## config.mk

```make
export PLATFORM = ihp-sg13g2
export DESIGN_NAME = id_ex_pipe_reg
export DESIGN_NICKNAME = d
export VERILOG_FILES = /design/src/rtl/id_ex_pipe_reg.sv
export SDC_FILE = /design/constraint.sdc
export NUM_CORES = 1
export LEC_CHECK = 0
export ABC_AREA = 1
export BUFFER_PORTS_ARGS = -buffer_cell sg13g2_buf_2
export CAP_MARGIN = 5
export CORE_AREA = 20 20 245 293
export DETAILED_ROUTE_END_ITERATION = 8
export DIE_AREA = 0 0 265 313
export PLACE_DENSITY = 0.78
export SLEW_MARGIN = 10
export SYNTH_ARGS = -nofsm -noshare
export SYNTH_HDL_FRONTEND = slang
export SYNTH_SLANG_ARGS = --single-unit
```

## constraint.sdc

```tcl
create_clock -name CLK -period 0.8 [get_ports CLK]
set_input_delay 0.08 -clock CLK [delete_from_list [all_inputs] [get_ports CLK]]
set_output_delay 0.08 -clock CLK [all_outputs]
set_load 0.005 [all_outputs]
```

## src/rtl/id_ex_pipe_reg.sv

```systemverilog
`default_nettype none
// ============================================================================
// Module   : id_ex_pipe_reg
// Brief    : ID/EX pipeline register of the segmented ARMv8 core. Registers
//            decode control, operands, immediate and register indices for the
//            execute stage, with freeze (Hold), squash (Flush) and a valid bit.
//            Optional bubble statistics counter enabled by the macro
//            ID_EX_BUBBLE_CNT_EN; without it BubbleCount is tied to zero.
// Revision : 1.0 - initial release
// ============================================================================
module id_ex_pipe_reg #(
  parameter int DATA_W  = 64,
  parameter int REG_W   = 5,
  parameter int ALUOP_W = 2,
  parameter int OPC_W   = 11
) (
  input  logic               CLK,
  input  logic               nRESET,
  input  logic               Hold,
  input  logic               Flush,
  input  logic               Branch,
  input  logic               RegWrite,
  input  logic               MemRead,
  input  logic               MemWrite,
  input  logic               MemtoReg,
  input  logic               ALUSrc,
  input  logic [ALUOP_W-1:0] ALUOp,
  input  logic [DATA_W-1:0]  PCIn,
  input  logic [DATA_W-1:0]  ReadData1,
  input  logic [DATA_W-1:0]  ReadData2,
  input  logic [DATA_W-1:0]  SignExtImm,
  input  logic [OPC_W-1:0]   Opcode,
  input  logic [REG_W-1:0]   Rn,
  input  logic [REG_W-1:0]   Rm,
  input  logic [REG_W-1:0]   Rd,
  input  logic               ValidIn,
  output logic               ExBranch,
  output logic               ExRegWrite,
  output logic               ExMemRead,
  output logic               ExMemWrite,
  output logic               ExMemtoReg,
  output logic               ExALUSrc,
  output logic [ALUOP_W-1:0] ExALUOp,
  output logic [DATA_W-1:0]  ExPC,
  output logic [DATA_W-1:0]  ExReadData1,
  output logic [DATA_W-1:0]  ExReadData2,
  output logic [DATA_W-1:0]  ExImm,
  output logic [OPC_W-1:0]   ExOpcode,
  output logic [REG_W-1:0]   ExRn,
  output logic [REG_W-1:0]   ExRm,
  output logic [REG_W-1:0]   ExRd,
  output logic               ExValid,
  output logic [31:0]        BubbleCount
);

  // Control fields are squashed by Flush; data fields only ever load or hold.
  logic               branch_q,   branch_d;
  logic               regwrite_q, regwrite_d;
  logic               memread_q,  memread_d;
  logic               memwrite_q, memwrite_d;
  logic               memtoreg_q, memtoreg_d;
  logic               alusrc_q,   alusrc_d;
  logic [ALUOP_W-1:0] aluop_q,    aluop_d;
  logic               valid_q,    valid_d;

  logic [DATA_W-1:0]  pc_q,  pc_d;
  logic [DATA_W-1:0]  rd1_q, rd1_d;
  logic [DATA_W-1:0]  rd2_q, rd2_d;
  logic [DATA_W-1:0]  imm_q, imm_d;
  logic [OPC_W-1:0]   opc_q, opc_d;
  logic [REG_W-1:0]   rn_q,  rn_d;
  logic [REG_W-1:0]   rm_q,  rm_d;
  logic [REG_W-1:0]   rdx_q, rdx_d;

  // Next-state selection: Flush beats Hold beats load; default is retain.
  always_comb begin
    branch_d   = branch_q;
    regwrite_d = regwrite_q;
    memread_d  = memread_q;
    memwrite_d = memwrite_q;
    memtoreg_d = memtoreg_q;
    alusrc_d   = alusrc_q;
    aluop_d    = aluop_q;
    valid_d    = valid_q;
    pc_d       = pc_q;
    rd1_d      = rd1_q;
    rd2_d      = rd2_q;
    imm_d      = imm_q;
    opc_d      = opc_q;
    rn_d       = rn_q;
    rm_d       = rm_q;
    rdx_d      = rdx_q;

    if (Flush) begin
      branch_d   = 1'b0;
      regwrite_d = 1'b0;
      memread_d  = 1'b0;
      memwrite_d = 1'b0;
      memtoreg_d = 1'b0;
      alusrc_d   = 1'b0;
      aluop_d    = '0;
      valid_d    = 1'b0;
    end else if (!Hold) begin
      branch_d   = Branch;
      regwrite_d = RegWrite;
      memread_d  = MemRead;
      memwrite_d = MemWrite;
      memtoreg_d = MemtoReg;
      alusrc_d   = ALUSrc;
      aluop_d    = ALUOp;
      valid_d    = ValidIn;
      pc_d       = PCIn;
      rd1_d      = ReadData1;
      rd2_d      = ReadData2;
      imm_d      = SignExtImm;
      opc_d      = Opcode;
      rn_d       = Rn;
      rm_d       = Rm;
      rdx_d      = Rd;
    end
  end

  // Pipeline state register with asynchronous clear.
  always_ff @(posedge CLK or negedge nRESET) begin
    if (!nRESET) begin
      branch_q   <= 1'b0;
      regwrite_q <= 1'b0;
      memread_q  <= 1'b0;
      memwrite_q <= 1'b0;
      memtoreg_q <= 1'b0;
      alusrc_q   <= 1'b0;
      aluop_q    <= '0;
      valid_q    <= 1'b0;
      pc_q       <= '0;
      rd1_q      <= '0;
      rd2_q      <= '0;
      imm_q      <= '0;
      opc_q      <= '0;
      rn_q       <= '0;
      rm_q       <= '0;
      rdx_q      <= '0;
    end else begin
      branch_q   <= branch_d;
      regwrite_q <= regwrite_d;
      memread_q  <= memread_d;
      memwrite_q <= memwrite_d;
      memtoreg_q <= memtoreg_d;
      alusrc_q   <= alusrc_d;
      aluop_q    <= aluop_d;
      valid_q    <= valid_d;
      pc_q       <= pc_d;
      rd1_q      <= rd1_d;
      rd2_q      <= rd2_d;
      imm_q      <= imm_d;
      opc_q      <= opc_d;
      rn_q       <= rn_d;
      rm_q       <= rm_d;
      rdx_q      <= rdx_d;
    end
  end

`ifdef ID_EX_BUBBLE_CNT_EN
  logic [31:0] bubble_cnt_q, bubble_cnt_d;
  logic        bubble_w;

  // A bubble enters EX on a flush, or on a non-held load of an invalid slot.
  always_comb begin
    bubble_w     = Flush | (!Hold & !ValidIn);
    bubble_cnt_d = bubble_cnt_q;
    if (bubble_w && (bubble_cnt_q != 32'hFFFF_FFFF)) begin
      bubble_cnt_d = bubble_cnt_q + 32'd1;
    end
  end

  // Saturating bubble counter, cleared only by reset.
  always_ff @(posedge CLK or negedge nRESET) begin
    if (!nRESET) begin
      bubble_cnt_q <= '0;
    end else begin
      bubble_cnt_q <= bubble_cnt_d;
    end
  end

  assign BubbleCount = bubble_cnt_q;
`else
  assign BubbleCount = 32'h0;
`endif

  assign ExBranch    = branch_q;
  assign ExRegWrite  = regwrite_q;
  assign ExMemRead   = memread_q;
  assign ExMemWrite  = memwrite_q;
  assign ExMemtoReg  = memtoreg_q;
  assign ExALUSrc    = alusrc_q;
  assign ExALUOp     = aluop_q;
  assign ExValid     = valid_q;
  assign ExPC        = pc_q;
  assign ExReadData1 = rd1_q;
  assign ExReadData2 = rd2_q;
  assign ExImm       = imm_q;
  assign ExOpcode    = opc_q;
  assign ExRn        = rn_q;
  assign ExRm        = rm_q;
  assign ExRd        = rdx_q;

endmodule
`default_nettype wire
```

; ---- Word level (Yosys, flattened, before mapping)
; Index checks and enable logic that the tools add are counted.
[totals]
out_inout_bits = 323
register_bits = 291
inputBits = 295
[op_classes]
reduce_logical = 1
n_eq_ne = 1
n_mux = 16
n_bitwise = 2
[ops]
columns = cell, count
row1 = 1-bit 2-to-1 mux, 14
row2 = 2-bit 2-to-1 mux, 2
row3 = "2-bit by 1-bit inequality test with 1-bit output, second input constant", 1
row4 = 1-bit inverter, 2
row5 = 2-bit AND reduction, 1

; ---- Depth between registers and ports, before layout
; Gate-level depths: netlist (run 1).
[depth]
ltp_word = 2
ltp_mapped = 7
ltp_nobuf = 3

; ---- Worst setup path before layout (run 1)
; Ideal clock, no wire load.
[synth_path]
kind = input-to-reg
startpoint = in Flush
endpoint = reg pc_q[54], in the netlist ExPC[54]
setup_slack_ps = 117
required_time_ps = 681
cell_stages = 7
n_path_buf = 4
arrival_time_ps = 564
path_cell_list = buf_8 -> nor2_2 -> buf_8 -> buf_16 -> buf_16 -> nor2b_2 -> nor2_2
[synth_via]
elab_chain_len = 2
[synth_lines]
columns = item, line
row1 = start: declaration, 20  ; input logic Flush,
row2 = 1-bit inverter (no line), -
row3 = 2-bit AND reduction (no line), -
row4 = end signal: assignment, 151  ; pc_q <= pc_d;
row5 = end: declaration, 66  ; logic [DATA_W-1:0] pc_q, pc_d;
; No other way between the ends.
; A chain may end at the register's enable or synchronous reset.

; ---- Worst setup path in the final report (run 1)
[layout_path]
startpoint = in Hold
endpoint = reg imm_q[17], in the netlist ExImm[17]
[layout_via]
elab_chain_len = 2
[layout_lines]
columns = item, line
row1 = start: declaration, 19  ; input logic Hold,
row2 = 1-bit inverter (no line), -
row3 = 2-bit AND reduction (no line), -
row4 = end signal: assignment, 154  ; imm_q <= imm_d;
row5 = end: declaration, 69  ; logic [DATA_W-1:0] imm_q, imm_d;
; No other way between the ends.

==> results.md, run 1 <==
* Outcome: complete, but fails checks
* Failing checks: setup timing
* Vias in the first global route at 15,600
* Worst EP required at 0.99 ns
* Largest net degree at the start of global routing at 9
* Clock Path Buffers at 3
* Global Route Usage Sum at 14.0%
* Most used cell, CP: buf_8
* Hold path depth at 3
* Yosys top cell area share at 51.5%
* Metal2 wire length at 45.8 mm
* # DRC at 0
* Port Buf Inserts at 585
* CTS Buf Count at 46
* Biggest cell delay along the critical path at 0.21 ns
* Slew margin rel. at 88.6%
* N_diodes at 0
* Hold path start: Flush
* Worst vdd ir at 14.2 mV
* Starting DRT DRC Count at 1,204
* Final hold viol count at 0
* Leakage at 1710 nW
* Vias per cell at 5.86
* Total power at 42.4 mW
* Initial antenna violation count at 0
* Post-route ant nets at 0
* CP Depth at 8
* Die Ht at 313 um
* CP Cell Sequence: buf_2 -> buf_16 -> buf_4 -> buf_8 -> buf_8 -> buf_1 -> nor3_1 -> nor2_2
* YS warnings at 1
* Reg2Reg Depth at 3
* RSZ-0062 raised after global routing: no
* Yosys top cell by area: dfrbpq_1
* Final Cycle Share at 100%
* Critical Path Fanout Max at 8
* First-pass GRT wire length at 130 mm
* Num tapcells at 0
* Final setup violation count at 1
* Reg2reg setup slack at 0.20 ns
* Minimum clock period at 0.803 ns
* Syn Std Cell Area at 27,700 sq um
* Worst-Skew Late Latency at 0.30 ns
* Slew @ Worst Pin at 0.285 ns
* Fmax at 1250 MHz
* Largest cells by area after synthesis: dfrbpq_1, nor2b_2, nor2_2
* Vias at 15,600
* Placement row count at 71
* Post-Layout Cell Count at 2,660
* Hold Path End: ExReadData2[30]
* Fraction of layout instances using a drive strength above 1 at 51.2%
* Max-fanout violation count at 0
* Buf/Inv on CP at 6
* Final worst slack at -0.00253 ns
* TritonCTS clock tree: done
* TNS Setup at -0.00253 ns
* GP Congestion at 0.630
* CTS sink count at 291
* Final Skew at 0 ns
* Root Driver: buf_8
* Total of max-cap violations at 0
* Total congestion overflow at 0
* Metal3 wire len at 38.4 mm
* Worst Hold Class: in2reg
* Distinct cells, synth at 15
* Sequential area share after synthesis at 51.5%
* Routed wire length per instance at 34.6 um
* Slew Limit Fails at 0
* Placed Cells at 2,318
* HPWL Detailed at 59.9 mm
* WP data arrival at 0.99 ns
* Post-Route WL at 91.9 mm
* H-Tree Depth at 3
* Critical setup path kind: in2reg
* Area of the core at 60,300 sq um
* Metal4 routed WL at 7.69 mm
* Worst path slowest cell: nor3_1
* Synthesized area per cell at 17.5 sq um
* Chip Width at 265 um
* Reg2Reg Capture Point: ExReadData2[38]
* CP Launch Type: input port
* Cells after synthesis at 1,579
* Total area of sequential cells at 14,300 sq um
* Die area at 82,900 sq um
* Clock-pin slew on the worst setup and hold paths at 0.03 ns
* Filler cells at 2,375
* Layout Area Growth over Synthesis at 48.0%
* Pwr dens at 1040 nW/um^2
* Reg2reg start: ExReadData2[38]
* Detailed Routing Iterations Pass 1 at 8
* #FFs+latches synth at 291
* Starting Density at 45.9%
* Total Nets Final at 2,953
* Commonest non-fill, non-tap cell in the layout: buf_2
* IO Pins at 618
* Crit. End Element: flip-flop
* Cell family with most CP delay: buffers and inverters
* Leading cell types in the layout, fill and taps excluded: buf_2, dfrbpq_1, dlygate4sd3_1, inv_1
* Area taken by multi-input logic gates at 9460 sq um
[how the worst max path moves through the flow]
stage	from	to	slack, ns
3_3_place_gp	Flush	ExReadData1[63]	-0.15
6_report	Hold	ExImm[17]	-0.003
4_1_cts	Flush	ExReadData1[17]	0.02
5_1_grt	Hold	ExMemWrite	0.002
3_5_place_dp	Hold	ExMemWrite	-0.50
2_1_floorplan	Flush	ExPC[54]	0.12
[timing repair]
item                                   CTS  global route
pin swaps                                0             1
endpoints found under the hold margin  291             0
hold buffers                           291             0
resized for setup                        3             1
cloned                                   0             0
setup endpoints to repair               41            10
setup buffers                            0             1
[per-stage QoR]
step,cell area (sq um),util (%),hold WS [ns],worst slack (ns)
2_1_floorplan,27900,-,0.171,0.117
3_3_place_gp,34000,56.5,0.242,-0.152
3_5_place_dp,34100,56.6,0.245,-0.498
4_1_cts,41000,67.9,0.0958,0.0198
5_1_grt,41000,67.9,0.0987,0.00189
6_report,41000,67.9,0.0926,-0.00253
[worst min-delay path: cells and delay by family]
kind | cells | cell delay [ns]
simple gates | 2 | 0.14
buf+inv | 1 | 0.11
[per-layer routing]
metal / vias up / track usage (%) / share of wire [%]
Metal3: 948 / 20.2 / 42
Metal2: 7540 / 35.8 / 50
Metal5: - / 0 / 0.065
Metal4: 10 / 1.65 / 8.4
Metal1: 7088 / - / -
[layout make-up]
| type | instances | area share (%) |
|---|---|---|
| clock buffer | 50 | 5.06 |
| timing repair buffer | 1130 | 32.7 |
| sequential | 291 | 34.8 |
| tie | 32 | 0.567 |
| inverter | 283 | 3.76 |
| multi-input combinational | 874 | 23.1 |
[cells by family after synthesis]
family | Yosys count | share of synthesized area, %
simple gates | 874 | 34.2
buf+inv | 413 | 14.3
flops | 291 | 51.5
other cells | 1 | 0.0262
[where the power goes]
group	total [mW]	internal, mW	switching [mW]
Sequential	21.9	21.1	0.764
Combinational	7.70	4.44	3.26
Clock	12.8	8.25	4.58
Total	42.4	33.8	8.60
[synth_stat cells, drive strengths merged]
cell type / number
nand3: 9
nor2: 283
nand2: 18
nor2b: 282
tielo: 1
inv: 283
buf: 130
nor3: 282
dfrbpq: 291
[registers in the layout (all words and copies together), names as in the netlist, 2 cells and up]
signal and cells:
ExReadData2 64, ExALUOp 2, ExOpcode 11, ExRd 5, ExRn 5, ExPC 64, ExImm 64, ExReadData1 64
ExRm 5
No activity file was read; power rests on OpenSTA's default activity.
==> run 2, diff against run 1 <==
Settings changed: CORE_AREA 20 20 245 293 to 20 20 243 290, CTS_BUF_LIST set to sg13g2_buf_8, DIE_AREA 0 0 265 313 to 0 0 263 310, PLACE_DENSITY 0.78 to 0.9.
==> results.md, run 2 (same netlist as run 1, synthesis figures left out) <==
* Outcome: complete, no violations
* Reg2reg setup slack at 0.16 ns (-0.04 ns)
* Metal4 routed WL at 12.9 mm (+68%)
* Minimum clock period at 0.774 ns (-0.0287 ns)
* Critical setup path kind: in2reg
* Fraction of layout instances using a drive strength above 1 at 51.8% (+0.58 points)
* Filler cells at 2,330 (-1.9%)
* Commonest non-fill, non-tap cell in the layout: buf_2
* CTS sink count at 291 (unchanged)
* Crit. End Element: flip-flop
* # DRC at 0 (unchanged)
* Pwr dens at 960 nW/um^2 (-7.3%)
* Slew @ Worst Pin at 0.295 ns (+0.00942 ns)
* WP data arrival at 0.94 ns (-0.05 ns)
* Final Cycle Share at 96.7% (-3.6 points)
* Worst-Skew Late Latency at 0.29 ns (about the same)
* Post-CTS Setup Inserts at 0 (unchanged)
* Initial antenna violation count at 0 (unchanged)
* Slew Limit Fails at 0 (unchanged)
* Routed wire length per instance at 37.6 um (+8.8%)
* CTS Buf Count at 46 (unchanged)
* Clock Path Buffers at 3 (unchanged)
* Worst path slowest cell: nor3_1
* TNS Setup at 0 ns (+0.00253 ns)
* Total area of sequential cells at 14,300 sq um (unchanged)
* Reg2Reg Depth at 3 (unchanged)
* Reg2Reg Capture Point: ExImm[13]
* Reg2reg start: ExImm[13]
* Global Route Usage Sum at 15.4% (+1.4 points)
* Detailed Routing Iterations Pass 1 at 5 (-3)
* Post-route ant nets at 0 (unchanged)
* Clock-pin slew on the worst setup and hold paths at 0.04 ns (about the same)
* Final Skew at 0 ns (unchanged)
* Chip Width at 263 um (-0.75%)
* Starting Density at 47.0% (+1.1 points)
* CP Launch Type: input port
* TritonCTS clock tree: done
* Port Buf Inserts at 585 (unchanged)
* Largest net degree at the start of global routing at 9 (unchanged)
* Vias per cell at 6.20 (+5.9%)
* Worst Hold Class: in2reg
* Num tapcells at 0 (unchanged)
* N_diodes at 0 (unchanged)
* Metal2 wire length at 47.2 mm (+3.1%)
* DR top layer: Metal5
* Critical Path Fanout Max at 8 (unchanged)
* CP Cell Sequence: buf_2 -> buf_4 -> buf_1 -> buf_1 -> nor3_1 -> nor2_2
* HPWL Detailed at 62.6 mm (+4.5%)
* Area taken by multi-input logic gates at 9460 sq um (unchanged)
* IO Pins at 618 (unchanged)
* Biggest cell delay along the critical path at 0.23 ns (+0.02 ns)
* Root Driver: buf_8
* Slew margin rel. at 88.2% (-0.38 points)
* Die area at 81,500 sq um (-1.7%)
* Worst vdd ir at 14.8 mV (+4.1%)
* Worst EP required at 0.96 ns (-0.03 ns)
* Final setup violation count at 0 (-1)
* Total Nets Final at 2,929 (-0.81%)
* Layout Area Growth over Synthesis at 44.3%
* Leakage at 1670 nW (-2.5%)
* Placement row count at 70 (-1.4%)
* RSZ-0062 raised after global routing: no
* Leading cell types in the layout, fill and taps excluded: buf_2, dfrbpq_1, dlygate4sd3_1, inv_1
* Metal3 wire len at 38.8 mm (+1.1%)
* Max-fanout violation count at 0 (unchanged)
* H-Tree Depth at 3 (unchanged)
* Fmax at 1290 MHz (+3.7%)
* GP Congestion at 0.661 (+4.8%)
* Area of the core at 58,900 sq um (-2.3%)
* Die Ht at 310 um (-0.96%)
* Most used cell, CP: buf_1
* Total congestion overflow at 0 (unchanged)
* Total of max-cap violations at 0 (unchanged)
* Final hold viol count at 0 (unchanged)
* Starting DRT DRC Count at 1,693 (+41%)
* Post-Route WL at 99.1 mm (+7.8%)
* Vias at 16,400 (+4.9%)
* First-pass GRT wire length at 139 mm (+6.8%)
* Vias in the first global route at 15,900 (+2.3%)
* CP endpoint: ExRm[0]
* Crit path launch: Hold
* Hold WS at 0.0489 ns (-0.0437 ns)
-- run 2: stage by stage --
step	instance area, sq um	total power [mW]	util (%)	cells	setup slack, ns
2_1_floorplan	27900	25.2	-	1610	0.117
3_3_place_gp	34100	28.0	57.8	2297	-0.147
3_5_place_dp	34100	28.4	57.8	2300	-0.267
4_1_cts	39900	37.5	67.7	2636	0.0275
5_1_grt	39900	39.3	67.7	2636	0.000896
6_report	39900	38.3	67.7	2636	0.0262
-- run 2: area by class of cell --
| class | instances | share of cell area (%) |
|---|---|---|
| clock inverter | 1 | 0.0273 |
| timing repair buffer | 1106 | 33.2 |
| clock buffer | 49 | 2.89 |
| sequential | 291 | 35.7 |
| multi-input combinational | 874 | 23.7 |
| inverter | 283 | 3.86 |
| tie | 32 | 0.582 |
-- run 2: worst max-delay path: cells and delay by family --
family                 cells  cell delay (ns)
AND/OR/NAND/NOR            2             0.34
buffers and inverters      4             0.52
-- run 2: worst min-delay path by stage --
| stage | startpoint | end | slack [ns] | depth (start not counted) |
|---|---|---|---|---|
| after floorplan | ALUOp[0] | ExALUOp[0] | 0.17 | 2 |
| after global placement | ALUOp[0] | ExALUOp[0] | 0.24 | 3 |
| after detailed placement | RegWrite | ExRegWrite | 0.24 | 3 |
| after CTS | SignExtImm[13] | ExImm[13] | 0.0001 | 3 |
| after global routing | ReadData2[35] | ExReadData2[35] | 0.01 | 3 |
| final | ReadData2[35] | ExReadData2[35] | 0.05 | 3 |
-- run 2: timing repair --
| item | CTS | global route |
|---|---|---|
| gates resized for setup | 0 | 1 |
| endpoints found under the setup margin | 0 | 5 |
| hold buffers | 286 | 0 |
| endpoints found under the hold margin | 286 | 0 |
-- run 2: metal layers --
layer / global-route usage, % / vias up
Metal1: - / 7035
Metal2: 39.4 / 7922
Metal3: 20.9 / 1370
Metal4: 3.51 / 26
Metal5: 0.00846 / -
-- run 2: where the power goes --
part,internal [mW],total [mW],switching (mW)
clock,4.54,8.56,4.02
combinational,4.43,7.87,3.43
sequential,21.1,21.9,0.805
total,30.1,38.3,8.26
==> run 3, diff against run 2 <==
Settings changed: PLACE_DENSITY 0.9 to 0.79.
==> results.md, run 3 (same netlist as run 1, synthesis figures left out) <==
* Critical setup path kind: in2reg
* Total of max-cap violations at 0 (unchanged)
* H-Tree Depth at 3 (unchanged)
* IO Pins at 618 (unchanged)
* Clock-pin slew on the worst setup and hold paths at 0.03 ns (about the same)
* First-pass GRT wire length at 132 mm (-5.6%)
* Final Skew at 0 ns (unchanged)
* Chip Width at 263 um (unchanged)
* RSZ-0062 raised after global routing: no
* N_diodes at 0 (unchanged)
* GP Congestion at 0.642 (-2.9%)
* Detailed Routing Iterations Pass 1 at 5 (unchanged)
* Filler cells at 2,379 (+2.1%)
* Crit path launch: Hold
* Slew margin rel. at 89.7% (+1.5 points)
* Vias in the first global route at 15,600 (-2.4%)
* CTS Buf Count at 46 (unchanged)
* WP data arrival at 0.96 ns (+0.02 ns)
* Post-route ant nets at 0 (unchanged)
* Total area of sequential cells at 14,300 sq um (about the same)
* Biggest cell delay along the critical path at 0.17 ns (-0.06 ns)
* Pwr dens at 945 nW/um^2 (-1.6%)
* Minimum clock period at 0.785 ns (+0.0113 ns)
* TNS Setup at 0 ns (unchanged)
* Slew @ Worst Pin at 0.258 ns (-0.0366 ns)
* Die area at 81,500 sq um (unchanged)
* Critical Path Fanout Max at 6 (-2)
* Reg2reg setup slack at 0.16 ns (about the same)
* TritonCTS clock tree: done
* Crit. End Element: flip-flop
* Root Driver: buf_8
* Metal2 GRT Util at 36.3% (-3.1 points)
* Commonest non-fill, non-tap cell in the layout: buf_2
* Reg2Reg Capture Point: ExPC[52]
* Worst path slowest cell: nor3_1
* CP Cell Sequence: buf_2 -> buf_16 -> buf_1 -> buf_2 -> buf_1 -> nor3_1 -> nor2_2
* Fraction of layout instances using a drive strength above 1 at 52.2% (+0.40 points)
* Area of the core at 58,900 sq um (unchanged)
* HPWL Detailed at 60.0 mm (-4.1%)
* Clock Path Buffers at 3 (unchanged)
* Placement row count at 70 (unchanged)
* Layout Area Growth over Synthesis at 46.1%
* Final setup violation count at 0 (unchanged)
* Vias at 15,500 (-5.0%)
* Global Route Usage Sum at 14.4% (-1.0 points)
* Worst-Skew Late Latency at 0.29 ns (about the same)
* GRT Metal3 Usage at 20.6% (-0.25 points)
* Starting Density at 47.0% (unchanged)
* Fmax at 1270 MHz (-1.4%)
* Metal4 routed WL at 8.33 mm (-36%)
* Die Ht at 310 um (unchanged)
* Initial antenna violation count at 0 (unchanged)
* Worst EP required at 0.97 ns (about the same)
* Leading cell types in the layout, fill and taps excluded: buf_2, dfrbpq_1, dlygate4sd3_1, inv_1, nor2_2
* Reg2reg start: ExPC[52]
* Total Nets Final at 2,966 (+1.3%)
* Num tapcells at 0 (unchanged)
* Metal4 usage at 2.39% (-1.1 points)
* Area taken by multi-input logic gates at 9470 sq um (about the same)
* Worst vdd ir at 12.0 mV (-19%)
* Final hold viol count at 0 (unchanged)
* Hold WS at 0.0785 ns (+0.0296 ns)
* Post-Route WL at 92.4 mm (-6.8%)
* Metal3 wire len at 38.3 mm (-1.2%)
* CTS sink count at 291 (unchanged)
* Final Cycle Share at 98.1% (+1.4 points)
* Routed wire length per instance at 34.5 um (-8.1%)
* # DRC at 0 (unchanged)
* Slew Limit Fails at 0 (unchanged)
* Largest net degree at the start of global routing at 9 (unchanged)
* Outcome: complete, no violations
* Worst Hold Class: in2reg
* Starting DRT DRC Count at 1,218 (-28%)
* Leakage at 1630 nW (-2.4%)
* Port Buf Inserts at 585 (unchanged)
* Max-fanout violation count at 0 (unchanged)
* CP Launch Type: input port
* GRT Max-Usage Layer: Metal2
* CP endpoint: ExOpcode[4]
* Total congestion overflow at 0 (unchanged)
* Reg2Reg Depth at 3 (unchanged)
* Metal2 wire length at 45.6 mm (-3.4%)
* Vias per cell at 5.81 (-6.4%)
## run 3: cell types whose count changed in the layout (fill, tap and decap cells not counted), moves of 2 or more
cell / delta
buf_1: +5
buf_2: +10
buf_4: +13
buf_8: +8
dlygate4sd3_1: +3
inv_1: +2
## run 3: worst min path at each step
| stage | endpoint | slack, ns | cells after the start | from |
|---|---|---|---|---|
| 3_3_place_gp | ExMemWrite | 0.24 | 3 | MemWrite |
| 4_1_cts | ExReadData2[29] | 0.05 | 4 | ReadData2[29] |
| 3_5_place_dp | ExValid | 0.25 | 3 | ValidIn |
| 5_1_grt | ExReadData2[29] | 0.04 | 4 | ReadData2[29] |
| 6_report | ExReadData2[29] | 0.08 | 4 | ReadData2[29] |
| 2_1_floorplan | ExALUOp[0] | 0.17 | 2 | ALUOp[0] |
## run 3: timing repair
item,4_1_cts,5_1_grt
hold buffers,289,0
endpoints found under the hold margin,289,0
gates resized for setup,2,4
setup buffers,0,0
setup endpoints to repair,11,4
## run 3: area by class of cell
type / instances / share of cell area [%]
Inverter: 283 / 3.81
Clock buffer: 50 / 2.92
Sequential cell: 291 / 35.3
Clock inverter: 2 / 0.0269
Timing Repair Buffer: 1143 / 34.0
Multi-Input combinational cell: 874 / 23.4
Tie cell: 32 / 0.574
## run 3: metrics by stage
stage	power [mW]	util, %	instances	setup WS, ns	instance area [sq um]
global placement	28.2	58.5	2330	-0.117	34500
global route	39.3	68.6	2675	0.00726	40400
CTS	37.5	68.6	2675	0.0637	40400
detailed placement	28.4	58.6	2334	-0.338	34500
floorplan	25.2	-	1610	0.117	27900
finish	38.2	68.6	2675	0.0149	40400
## run 3: critical path: cells and delay by family
family,cells,cell delay (ns)
simple gates,2,0.23
buf+inv,5,0.65
## run 3: power by group
part / switching, mW / internal [mW]
clock network: 3.95 / 4.62
registers: 0.765 / 21.1
logic: 3.28 / 4.51
## run 3: routing by layer
layer	part of all wire, %	vias up
Metal4	9.0	10
Metal2	49	7475
Metal1	-	7122
Metal3	41	933
Metal5	0.15	-
